## src/rtl/divider_iter_pkg.sv

```systemverilog
// Shared definitions for the iterative divider: FSM encoding and iteration count.
package divider_iter_pkg;

    typedef enum logic [1:0] {
        ST_IDLE = 2'd0,
        ST_RUN  = 2'd1,
        ST_DONE = 2'd2
    } div_state_t;

    localparam int         ITER_COUNT = 32;
    localparam logic [5:0] ITER_LAST  = 6'(ITER_COUNT - 1);

endpackage

```

## src/rtl/divider_iter_div_step.sv

```systemverilog
// One restoring shift-subtract step: trial-subtract the divisor from the shifted remainder.
module div_step #(
    parameter int WIDTH = 32
) (
    input  logic [WIDTH:0]   rem_in,
    input  logic [WIDTH-1:0] divisor,
    output logic [WIDTH-1:0] rem_out,
    output logic             q_bit
);

    logic [WIDTH:0] diff;

    // rem_in carries one extra MSB because the shifted remainder can reach 2*divisor-1.
    always_comb begin
        diff    = rem_in - {1'b0, divisor};
        q_bit   = (rem_in >= {1'b0, divisor});
        rem_out = q_bit ? diff[WIDTH-1:0] : rem_in[WIDTH-1:0];
    end

endmodule

```

## src/rtl/divider_iter.sv

```systemverilog
// Iterative 32-cycle restoring divider (DIV/DIVU) producing quotient (LO) and remainder (HI).
module divider_iter
    import divider_iter_pkg::*;
#(
    parameter int WIDTH = 32
) (
    input  logic             clk,
    input  logic             rst,
    input  logic             start,
    input  logic             sign,
    input  logic [WIDTH-1:0] dividend,
    input  logic [WIDTH-1:0] divisor,
    output logic [WIDTH-1:0] q,
    output logic [WIDTH-1:0] r,
    output logic             busy,
    output logic             done,
    output logic             div_zero
);

    div_state_t         state, state_nxt;
    logic [5:0]         cnt;
    logic [2*WIDTH-1:0] acc;
    logic [WIDTH-1:0]   dvs_mag;
    logic [WIDTH-1:0]   dvd_raw;
    logic               q_neg;
    logic               r_neg;
    logic               dz;

    logic [WIDTH-1:0]   rem_nxt;
    logic               q_bit;
    logic [WIDTH-1:0]   quo_nxt;
    logic               last_step;

    function automatic logic [WIDTH-1:0] magnitude(input logic [WIDTH-1:0] x, input logic is_signed);
        logic signed [WIDTH-1:0] xs;
        xs = x;
        return (is_signed && xs < 0) ? WIDTH'(-xs) : x;
    endfunction

    function automatic logic [WIDTH-1:0] apply_sign(input logic [WIDTH-1:0] x, input logic neg);
        logic signed [WIDTH-1:0] xs;
        xs = x;
        return neg ? WIDTH'(-xs) : x;
    endfunction

    div_step #(.WIDTH(WIDTH)) u_step (
        .rem_in  ({acc[2*WIDTH-1:WIDTH], acc[WIDTH-1]}),
        .divisor (dvs_mag),
        .rem_out (rem_nxt),
        .q_bit   (q_bit)
    );

    assign quo_nxt   = {acc[WIDTH-2:0], q_bit};
    assign last_step = (cnt == ITER_LAST);

    always_ff @(negedge clk or posedge rst) begin
        if (rst) state <= ST_IDLE;
        else     state <= state_nxt;
    end

    always_comb begin
        state_nxt = state;
        busy      = 1'b0;
        done      = 1'b0;
        case (state)
            ST_IDLE: begin
                if (start) state_nxt = ST_RUN;
            end
            ST_RUN: begin
                busy = 1'b1;
                if (last_step) state_nxt = ST_DONE;
            end
            ST_DONE: begin
                done      = 1'b1;
                state_nxt = start ? ST_RUN : ST_IDLE;
            end
            default: state_nxt = ST_IDLE;
        endcase
    end

    // Operands are held as magnitudes; the sign fix-up is applied only on the final step.
    always_ff @(negedge clk or posedge rst) begin
        if (rst) begin
            cnt      <= '0;
            acc      <= '0;
            dvs_mag  <= '0;
            dvd_raw  <= '0;
            q_neg    <= 1'b0;
            r_neg    <= 1'b0;
            dz       <= 1'b0;
            q        <= '0;
            r        <= '0;
            div_zero <= 1'b0;
        end else begin
            case (state)
                ST_IDLE, ST_DONE: begin
                    if (start) begin
                        cnt     <= '0;
                        acc     <= {{WIDTH{1'b0}}, magnitude(dividend, sign)};
                        dvs_mag <= magnitude(divisor, sign);
                        dvd_raw <= dividend;
                        q_neg   <= sign & (dividend[WIDTH-1] ^ divisor[WIDTH-1]);
                        r_neg   <= sign & dividend[WIDTH-1];
                        dz      <= (divisor == '0);
                    end
                end
                ST_RUN: begin
                    cnt <= cnt + 6'd1;
                    acc <= {rem_nxt, quo_nxt};
                    if (last_step) begin
                        q        <= dz ? {WIDTH{1'b1}} : apply_sign(quo_nxt, q_neg);
                        r        <= dz ? dvd_raw : apply_sign(rem_nxt, r_neg);
                        div_zero <= dz;
                    end
                end
                default: ;
            endcase
        end
    end

endmodule

```

## config.mk

```make
export PLATFORM = asap7
export DESIGN_NAME = divider_iter
export DESIGN_NICKNAME = d
export VERILOG_FILES = /design/src/rtl/divider_iter_pkg.sv /design/src/rtl/divider_iter_div_step.sv /design/src/rtl/divider_iter.sv
export SDC_FILE = /design/constraint.sdc
export NUM_CORES = 1
export LEC_CHECK = 0
export BUFFER_PORTS_ARGS = -buffer_cell BUFx4_ASAP7_75t_R
export CAP_MARGIN = 20
export CORE_MARGIN = 0.5
export CORE_UTILIZATION = 35
export CORNER = BC
export CTS_BUF_LIST = BUFx2_ASAP7_75t_R BUFx4_ASAP7_75t_R BUFx8_ASAP7_75t_R
export DETAILED_ROUTE_END_ITERATION = 10
export HOLD_SLACK_MARGIN = 12.0
export SLEW_MARGIN = 25
export SYNTH_ARGS = -nofsm -noshare
export SYNTH_HDL_FRONTEND = slang
export SYNTH_SLANG_ARGS = --single-unit
```

## constraint.sdc

```tcl
# times in ps, capacitances in fF
create_clock -name clk -period 600 [get_ports clk]
set_clock_uncertainty 20 [all_clocks]
set_input_delay 30 -clock clk [delete_from_list [all_inputs] [get_ports clk]]
set_output_delay 30 -clock clk [all_outputs]
set_load 1 [all_outputs]
```

==> summary.md, run 1 <==
| Metric | Value |
|---|---|
| Run status | `finished with violations` |
| Failing checks | `negative setup slack` |
| Sequential power share | `22.9%` |
| Starting DRT DRC Count | `398` |
| H-tree levels | `1` |
| Clock root buffer | `BUFx8` |
| Worst-margin pin slew | `223.5 ps` |
| Max_slew headroom | `30.16%` |
| IO buf count | `134` |
| WP buf/inv | `1` |
| Antenna diodes | `0` |
| # IOs | `135` |
| Final setup viols | `19` |
| Die Area | `698.9 µm²` |
| Clk buf depth | `3` |
| Post-synth top flop | `DFFASRHQNx1` |
| Syn-to-layout area delta | `20.29%` |
| Sw frac | `43.56%` |
| Clk slew on worst S/H paths | `7 ps` |
| Core outline area | `644.1 µm²` |
| Clock Latency Late Sink | `77 ps` |
| Worst-path maximum fanout | `4` |
| Unique masters post-synth | `46` |
| Final Hold Viols | `0` |
| Num rows | `94` |
| Top delay family on crit path | `simple AND/OR/NAND/NOR gates` |
| Unrepaired setup endpoints after global routing | `yes` |
| Initial Util | `35.16%` |
| Crit path launch type | `input port` |
| Pins over their slew limit | `0` |
| Vias in the first global route | `17064` |
| Syn_area_per_cell | `0.1390 µm²` |
| Critical-path cell list | `BUFx6f > OR4x2 > OR4x2 > OR3x2 > OR3x2 > OR4x2 > OR4x2 > OR4x2 > OR3x2 > OR5x1 > OR2x2 > OR3x1 > OR4x1 > NAND2x1` |
| Syn. warnings | `1` |
| RePlAce Congestion | `0.5884` |
| Worst hold path class | `flop to flop` |
| Cell mode on critical path | `OR4x2` |
| CTS tree | `built` |
| Synthesized flop and latch total | `204` |
| Largest net degree at the start of global routing | `86` |
| Average wire per standard cell | `2.438 µm` |
| First-pass GRT wire length | `9.015 mm` |
| Clock sink count | `204` |
| Share of layout cells above drive strength 1 | `33.59%` |
| Gate power share | `64.6%` |
| P_leak | `153.9 nW` |
| Fin nets | `2255` |
| Slowest-stage cell, CP | `OR4x2` |
| Inserted Clock Buffers | `29` |
| Grt total ovfl | `0` |
| DRC | `0` |
| Critical path's largest stage delay | `33 ps` |
| Sequential-to-total area share from yosys stat | `34.15%` |
| Vias per inst | `7.494` |
| Vias post-DR | `18278` |
| Max-Cap Viols | `0` |
| Mapped Area | `226.5 µm²` |
| Drt total wl | `5.947 mm` |
| Peak VDD IR | `4997 µV` |
| Setup Crit Path Kind | `input port to flop` |
| Tot Pwr | `0.005241 W` |
| Element type at the critical path end | `flop` |
| HPWL Detailed | `4.373 mm` |
| Clock group share of total power | `12.6%` |
| Routed Antenna Nets | `0` |
| Setup TNS Final | `-558.5 ps` |
| Net Switching | `0.002283 W` |
| CP required | `337 ps` |
| Syn Inst Count | `1629` |
| Pre-Repair DR Iteration Count | `4` |
| Die height | `26.44 µm` |
| Die width | `26.44 µm` |
| GR Util All Layers | `10.10%` |
| Critical path arrival | `387 ps` |
| Int Pwr | `0.002958 W` |
| Final worst setup slack | `-49.61 ps` |
| Share of flip-flops with an asynchronous set or reset | `100.0%` |
| Power density over the cells | `19240 nW/µm²` |
[final timing paths]
check | slack [ps] | from | end | cells after the start
worst min-delay path | 19 | q[9] | q[9] | 1
worst max-delay path | -50 | dividend[0] | acc[31] | 14
worst max register to register | 65 | acc[57] | r[31] | 14
max in group asynchronous | 206 | rst | dvd_raw[12] | 3
worst min register to register | 19 | q[9] | q[9] | 1
min in group asynchronous | 248 | rst | acc[59] | 2
[worst register-to-register path, delay by kind of cell, from the launching register on]
| family | cells | stage delay [ps] |
|---|---|---|
| AO/OA/AOI/OAI | 3 | 91 |
| XOR/XNOR | 2 | 66 |
| buffers and inverters | 1 | 32 |
| flip-flops | 1 | 60 |
| AND/OR/NAND/NOR | 8 | 248 |
[sequential cells by signal, summed over array words and instances (netlist names)]
register  cells
acc          64
cnt           6
div_zero      1
dvd_raw      32
dvs_mag      32
dz            1
q            32
q_neg         1
r            32
r_neg         1
state         2
[per-layer routing]
metal,routed length (µm),vias to the layer above,global-route usage (%)
M7,0,-,0
M6,0,0,0
M3,2941,1264,20.49
M2,2139,10090,22.94
M1,-,6666,-
M5,192,0,2.853
M4,673,258,3.144
[cells in the final DEF, fill, tap and decap left out, drive strengths merged, types with 32 or more instances in the layout]
cell / instances
TIEHI: 204
AND2: 80
DFFASRHQN: 204
XNOR2: 137
OAI21: 43
NAND2: 117
BUF: 246
AO21: 144
OA211: 35
OR3: 63
AND4: 38
OA21: 109
AND3: 63
OAI22: 46
XOR2: 37
AO32: 32
INV: 370
[power groups by stage]
stage                     sequential, W  combinational, W  clock, W
after floorplan                 0.00108           0.00294  0.000102
after global placement          0.00120           0.00334  0.000102
after detailed placement        0.00121           0.00335  0.000102
after CTS                       0.00120           0.00337  0.000661
after global routing            0.00122           0.00350  0.000712
final                           0.00120           0.00338  0.000659
[synth_stat cells (all sizes together), types with 22 or more instances]
cell,count,area [µm²]
DFFASRHQN,204,77.33
OAI21,43,5.016
OR2,27,2.391
OR3,63,5.788
AND4,38,3.893
AOI22,30,4.374
INV,148,6.474
AND3,63,5.511
OAI22,46,6.707
NOR2,31,2.712
NAND2,117,10.24
AND2,80,6.998
OA211,35,4.082
OR4,22,2.318
BUF,97,7.144
XOR2,37,5.934
OA21,109,11.12
AO32,32,3.732
XNOR2,137,21.97
AO21,144,12.60
[repair_timing]
item	CTS	global route
pin swaps	18	21
setup buffers	4	5
endpoints found under the setup margin	20	20
hold buffers	0	0
resized for setup	16	6
[through the flow]
| stage | instances | cell area [µm²] | setup WS, ps | util (%) | hold WS, ps |
|---|---|---|---|---|---|
| 5_1_grt | 2439 | 272.4 | -51.03 | 42.29 | 19.27 |
| 3_5_place_dp | 2179 | 256.0 | -131.4 | 39.74 | 18.57 |
| 4_1_cts | 2434 | 271.7 | -44.28 | 42.18 | 18.67 |
| 2_1_floorplan | 1832 | 235.4 | -129.9 | - | 16.87 |
| 3_3_place_gp | 2179 | 256.0 | -130.9 | 39.74 | 18.26 |
| 6_report | 2439 | 272.4 | -49.61 | 42.29 | 18.67 |
[kinds of logic (layout without fill, tap and decap cells)]
kind of cell | count (synthesis) | in the layout | synth area share, %
adder cells (fa/ha/maj) | 9 | 9 | 0.5537
AO/OA/AOI/OAI | 533 | 533 | 27.85
AND/OR/NAND/NOR | 463 | 463 | 19.09
other | 1 | 204 | 0.01931
flip-flops | 204 | 204 | 34.15
buffers and inverters | 245 | 616 | 6.013
XOR/XNOR | 174 | 174 | 12.32
[layout make-up]
| class | count | area, µm² |
|---|---|---|
| clock buffer | 29 | 5.074 |
| clock inverter | 223 | 10.00 |
| fill | 3359 | 371.7 |
| inverter | 147 | 6.474 |
| multi-input combinational | 1179 | 135.7 |
| sequential | 204 | 77.33 |
| tap | 236 | 6.882 |
| tie | 204 | 8.923 |
| timing repair buffer | 217 | 22.03 |
Power figures use the tool's default switching activity.
==> run 2: changes to the inputs <==
BUFFER_PORTS_ARGS = unset   (was -buffer_cell BUFx4_ASAP7_75t_R)
CORE_MARGIN = unset   (was 0.5)
DONT_BUFFER_PORTS = 1   (was unset)
GPL_TIMING_DRIVEN = 0   (was unset)
==> summary.md, run 2 (synthesis gave the netlist of run 1 again) <==
| Metric | Value |
|---|---|
| Clock root buffer | `BUFx8` |
| Worst-margin pin slew | `164.4 ps (-59.06 ps)` |
| Num rows | `93 (-1.1%)` |
| Final worst setup slack | `-43.07 ps (+6.546 ps)` |
| Most frequent cells in the layout | `INVx1, DFFASRHQNx1, TIEHIx1` |
| Routed Antenna Nets | `0 (unchanged)` |
| IO buf count | `0 (-100%)` |
| Worst-path maximum fanout | `4 (unchanged)` |
| Vias in the first global route | `16421 (-3.8%)` |
| H-tree levels | `1 (unchanged)` |
| Placed instance area | `242.9 µm² (-5.1%)` |
| Largest net degree at the start of global routing | `81 (-5.8%)` |
| Syn-to-layout area delta | `15.15%` |
| CTS tree | `built` |
| DRC | `0 (unchanged)` |
| Antenna diodes | `0 (unchanged)` |
| Die height | `27.44 µm (+3.8%)` |
| Die width | `27.44 µm (+3.8%)` |
| P_leak | `144.1 nW (-6.3%)` |
| Vias per inst | `7.815 (+4.3%)` |
| Max_slew headroom | `48.62% (+18 points)` |
| # IOs | `135 (unchanged)` |
| Reg2reg start | `acc[57]` |
| Starting DRT DRC Count | `408 (+2.5%)` |
| Power density over the cells | `19700 nW/µm² (+2.4%)` |
| HPWL Detailed | `4.961 mm (+13%)` |
| Top delay family on crit path | `simple AND/OR/NAND/NOR gates` |
| Clock sink count | `204 (unchanged)` |
| Worst hold path class | `flop to flop` |
| Average wire per standard cell | `2.765 µm (+13%)` |
| Drt total wl | `6.492 mm (+9.2%)` |
| Initial Util | `35.54% (+0.38 points)` |
| CP required | `338 ps (about the same)` |
| RePlAce Congestion | `0.6111 (+3.9%)` |
| Clk slew on worst S/H paths | `7 ps (about the same)` |
| Setup Crit Path Kind | `input port to flop` |
| Max reg flops | `64 (unchanged)` |
| CP startpoint | `dividend[3]` |
| Hold depth | `1 (unchanged)` |
| M4 wire length | `813 µm (+21%)` |
| GR Util All Layers | `10.00% (-0.095 points)` |
| Die Area | `752.8 µm² (+7.7%)` |
| Final Hold Viols | `0 (unchanged)` |
| Fin nets | `2165 (-4.0%)` |
| Fillers | `3300 (-1.8%)` |
| Clk buf depth | `3 (unchanged)` |
| Run status | `finished with violations` |
| Final setup viols | `18 (-1)` |
| Min-delay src | `r[15]` |
| CTS Hold Bufs | `0 (unchanged)` |
| M3 Routed Length | `3.031 mm (+3.1%)` |
| Slowest-stage cell, CP | `OR4x2` |
| Pre-Repair DR Iteration Count | `4 (unchanged)` |
| Pins over their slew limit | `0 (unchanged)` |
| Share of layout cells above drive strength 1 | `30.73% (-2.9 points)` |
| Commonest non-fill, non-tap cell in the layout | `INVx1` |
| Crit path launch type | `input port` |
| Clock Latency Late Sink | `77 ps (about the same)` |
| Peak VDD IR | `5440 µV (+8.9%)` |
| Core outline area | `637.3 µm² (-1.1%)` |
| Critical path arrival | `381 ps (-6 ps)` |
| Failing checks | `negative setup slack` |
| Crit path depth | `13 (-1)` |
| Grt total ovfl | `0 (unchanged)` |
| Biggest register | `acc` |
| First-pass GRT wire length | `9.406 mm (+4.3%)` |
| Max-Cap Viols | `0 (unchanged)` |
| Inserted Clock Buffers | `29 (unchanged)` |
| Critical path's largest stage delay | `32 ps (-2 ps)` |
| Cell mode on critical path | `OR4x2` |
| Vias post-DR | `18350 (+0.39%)` |
| WP buf/inv | `0 (-1)` |
| Element type at the critical path end | `flop` |
| Reg2Reg Depth | `15 (+1)` |
| Unrepaired setup endpoints after global routing | `yes` |
| Critical-path cell list | `OR4x2 > OR4x2 > OR3x2 > OR3x2 > OR4x2 > OR4x2 > OR4x2 > OR3x2 > OR5x1 > OR2x2 > OR3x1 > OR4x1 > NAND2x1` |
| Design Area, Final | `260.8 µm² (-4.3%)` |
| WL M2 | `2.305 mm (+7.8%)` |
| Fin util | `40.92% (-1.4 points)` |
[run 2: cell count changes in the layout (fill, tap and decap cells not counted), moves of 2 or more]
cell     previous run  this run
BUFx4             125         0
BUFx6f             19         4
BUFx3              69        25
INVx4               2         0
BUFx16f             0         2
INVx2               5         7
BUFx2               0        94
BUFx4f              4         2
[run 2: through the flow]
| stage | instances | power (W) | hold slack [ps] | TNS (ps) | setup WS [ps] |
|---|---|---|---|---|---|
| 2_1_floorplan | 1832 | 0.004121 | 16.87 | -2303 | -129.9 |
| 3_3_place_gp | 2065 | 0.004536 | 18.31 | -5744 | -156.3 |
| 3_5_place_dp | 2067 | 0.004552 | 18.46 | -2965 | -158.7 |
| 4_1_cts | 2337 | 0.005118 | 18.55 | -477.9 | -47.40 |
| 5_1_grt | 2348 | 0.005312 | 19.44 | -439.6 | -41.81 |
| 6_report | 2348 | 0.005138 | 18.24 | -424.3 | -43.07 |
[run 2: power breakdown]
part,total [W],internal (W),switching [W]
Clock,0.000661,0.000302,0.000359
Combinational,0.00336,0.00169,0.00167
Sequential,0.00112,0.000860,0.000258
Total,0.00514,0.00285,0.00229
[run 2: timing repair]
action	4_1_cts	5_1_grt
pin swaps	26	30
setup buffers	17	11
endpoints found under the setup margin	22	20
resized for setup	4	6
[run 2: area by class of cell]
class,instances,area (µm²),area share (%)
tie cells,204,8.923,3.422
clock inverters,225,10.06,3.858
well taps,233,6.794,2.605
inverters,147,6.517,2.499
repair buffers,30,3.353,1.286
multi-input cells,1179,135.6,51.99
flip-flops and latches,204,77.33,29.65
clock buffers,29,5.074,1.946
plain buffers,97,7.144,2.740
[run 2: path summary, 6_finish.rpt]
check | endpoint | slack, ps
min reg2reg | r[15] | 18
max in group asynchronous | q[29] | 188
min | r[15] | 18
max reg2reg | r[31] | 88
max | acc[31] | -43
min in group asynchronous | dvs_mag[28] | 230
[run 2: metal layers]
layer / global-route usage, % / up-vias
M1: - / 6488
M6: 0 / 0
M3: 19.14 / 1386
M4: 4.149 / 264
M7: 0 / -
M5: 3.848 / 2
M2: 22.17 / 10210
==> run 3: changes to the inputs <==
CELL_PAD_IN_SITES_DETAIL_PLACEMENT = 1   (was unset)
CELL_PAD_IN_SITES_GLOBAL_PLACEMENT = 2   (was unset)
PLACE_DENSITY_LB_ADDON = 0.1   (was unset)
==> summary.md, run 3 (synthesis gave the netlist of run 1 again) <==
| Metric | Value |
|---|---|
| Setup TNS Final | `-561.9 ps (-137.6 ps)` |
| Grt total ovfl | `0 (unchanged)` |
| IO buf count | `0 (unchanged)` |
| Min-delay src | `r[12]` |
| Initial Util | `35.54% (unchanged)` |
| Placed instance area | `243.2 µm² (+0.13%)` |
| Clk slew on worst S/H paths | `7 ps (about the same)` |
| Fillers | `4093 (+24%)` |
| H-tree levels | `1 (unchanged)` |
| Clock root buffer | `BUFx8` |
| Element type at the critical path end | `flop` |
| GR Util All Layers | `11.08% (+1.1 points)` |
| Vias post-DR | `18388 (+0.21%)` |
| Power density over the cells | `19770 nW/µm² (+0.36%)` |
| Fin util | `41.11% (+0.19 points)` |
| Fin nets | `2173 (+0.37%)` |
| HPWL Detailed | `5.519 mm (+11%)` |
| Drt total wl | `7.197 mm (+11%)` |
| # IOs | `135 (unchanged)` |
| Crit path launch type | `input port` |
| Reg2reg start | `dvs_mag[28]` |
| Vias in the first global route | `17057 (+3.9%)` |
| Final worst setup slack | `-46.43 ps (-3.358 ps)` |
| Antenna diodes | `0 (unchanged)` |
| DP Cell Count | `2068 (+0.048%)` |
| Vias per inst | `7.805 (-0.13%)` |
| DRC | `0 (unchanged)` |
| Clock Latency Late Sink | `76 ps (about the same)` |
| Worst-margin pin slew | `198.7 ps (+34.27 ps)` |
| Pre-Repair DR Iteration Count | `4 (unchanged)` |
| Pins over their slew limit | `0 (unchanged)` |
| Core outline area | `637.3 µm² (unchanged)` |
| Die height | `27.44 µm (unchanged)` |
| Design Area, Final | `262.0 µm² (+0.48%)` |
| Most frequent cells in the layout | `INVx1, DFFASRHQNx1, TIEHIx1` |
| CTS tree | `built` |
| Inserted Clock Buffers | `31 (+6.9%)` |
| RePlAce Congestion | `0.5827 (-4.6%)` |
| Routed Antenna Nets | `0 (unchanged)` |
| Largest net degree at the start of global routing | `75 (-7.4%)` |
| Worst-path maximum fanout | `4 (unchanged)` |
| Average wire per standard cell | `3.055 µm (+10%)` |
| Starting DRT DRC Count | `334 (-18%)` |
| Share of layout cells above drive strength 1 | `31.14% (+0.40 points)` |
| Max-Cap Viols | `0 (unchanged)` |
| Final setup viols | `19 (+1)` |
| Clock sink count | `204 (unchanged)` |
| Commonest non-fill, non-tap cell in the layout | `INVx1` |
| M4 GRT Util | `4.418% (+0.27 points)` |
| M2 GRT Util | `26.97% (+4.8 points)` |
| Run status | `finished with violations` |
| Peak VDD IR | `4120 µV (-24%)` |
| CP required | `337 ps (about the same)` |
| Setup Crit Path Kind | `input port to flop` |
| Clk buf depth | `3 (unchanged)` |
| Worst hold path class | `flop to flop` |
| Finished Layout Cells | `2356 (+0.34%)` |
| Final Hold Viols | `0 (unchanged)` |
| CP startpoint | `dividend[3]` |
| Die width | `27.44 µm (unchanged)` |
| Busiest grt layer | `M2` |
| Global Route M3 Usage | `19.93% (+0.79 points)` |
| Max_slew headroom | `37.91% (-11 points)` |
| Failing checks | `negative setup slack` |
| Max reg flops | `64 (unchanged)` |
| Biggest register | `acc` |
| Die Area | `752.8 µm² (unchanged)` |
| Unrepaired setup endpoints after global routing | `yes` |
| First-pass GRT wire length | `10.25 mm (+9.0%)` |
| Num rows | `93 (unchanged)` |
| Syn-to-layout area delta | `15.70%` |
| Critical path arrival | `383 ps (+3 ps)` |
| P_leak | `145.7 nW (+1.1%)` |
run 3: cell type report:
class                   count  area [µm²]  area share (%)
clock inverters           225       10.03           3.828
plain buffers              97       7.144           2.727
flip-flops and latches    204       77.33           29.51
inverters                 147       6.503           2.482
well taps                 233       6.794           2.593
repair buffers             36       4.053           1.547
tie cells                 204       8.923           3.405
multi-input cells        1179       135.8           51.83
clock buffers              31       5.424           2.070
run 3: where the power goes:
| part | total, W | switching [W] | internal (W) |
|---|---|---|---|
| clock | 0.000678 | 0.000362 | 0.000316 |
| combinational | 0.00338 | 0.00169 | 0.00169 |
| sequential | 0.00112 | 0.000262 | 0.000861 |
| total | 0.00518 | 0.00232 | 0.00286 |
run 3: repair_timing:
| item | in CTS | in global routing |
|---|---|---|
| gates resized for setup | 7 | 8 |
| hold buffers | 0 | 0 |
| pin swaps | 30 | 26 |
| setup buffers | 18 | 15 |
| endpoints found under the setup margin | 21 | 18 |
run 3: routing by layer:
| metal | part of all wire [%] | wire length [µm] |
|---|---|---|
| M2 | 43 | 3073 |
| M3 | 44 | 3138 |
| M4 | 9.2 | 663 |
| M5 | 4.5 | 322 |
| M6 | 0 | 0 |
| M7 | 0 | 0 |
run 3: path summary, 6_finish.rpt:
path | end | slack, ps | depth (start not counted)
max | acc[31] | -46 | 13
min | r[12] | 18 | 1
max reg2reg | r[31] | 78 | 14
min reg2reg | r[12] | 18 | 1
max in group asynchronous | acc[27] | 197 | 3
min in group asynchronous | dvs_mag[24] | 225 | 1
run 3: through the flow:
stage	worst slack, ps	hold WS [ps]	total power, W
final	-46.43	18.06	0.005181
after global routing	-47.49	19.43	0.005386
after CTS	-56.36	18.48	0.005191
after detailed placement	-161.9	18.40	0.004598
after global placement	-160.7	18.31	0.004584
after floorplan	-129.9	16.87	0.004121
run 3: worst max-delay path, cell delays in order:
cell and delay [ps]:
OR4x2 31, OR4x2 32, OR3x2 26, OR3x2 27, OR4x2 32, OR4x2 33, OR4x2 32, OR3x2 28
OR5x1 31, OR2x2 22, OR3x1 23, OR4x1 25, NAND2x1 8
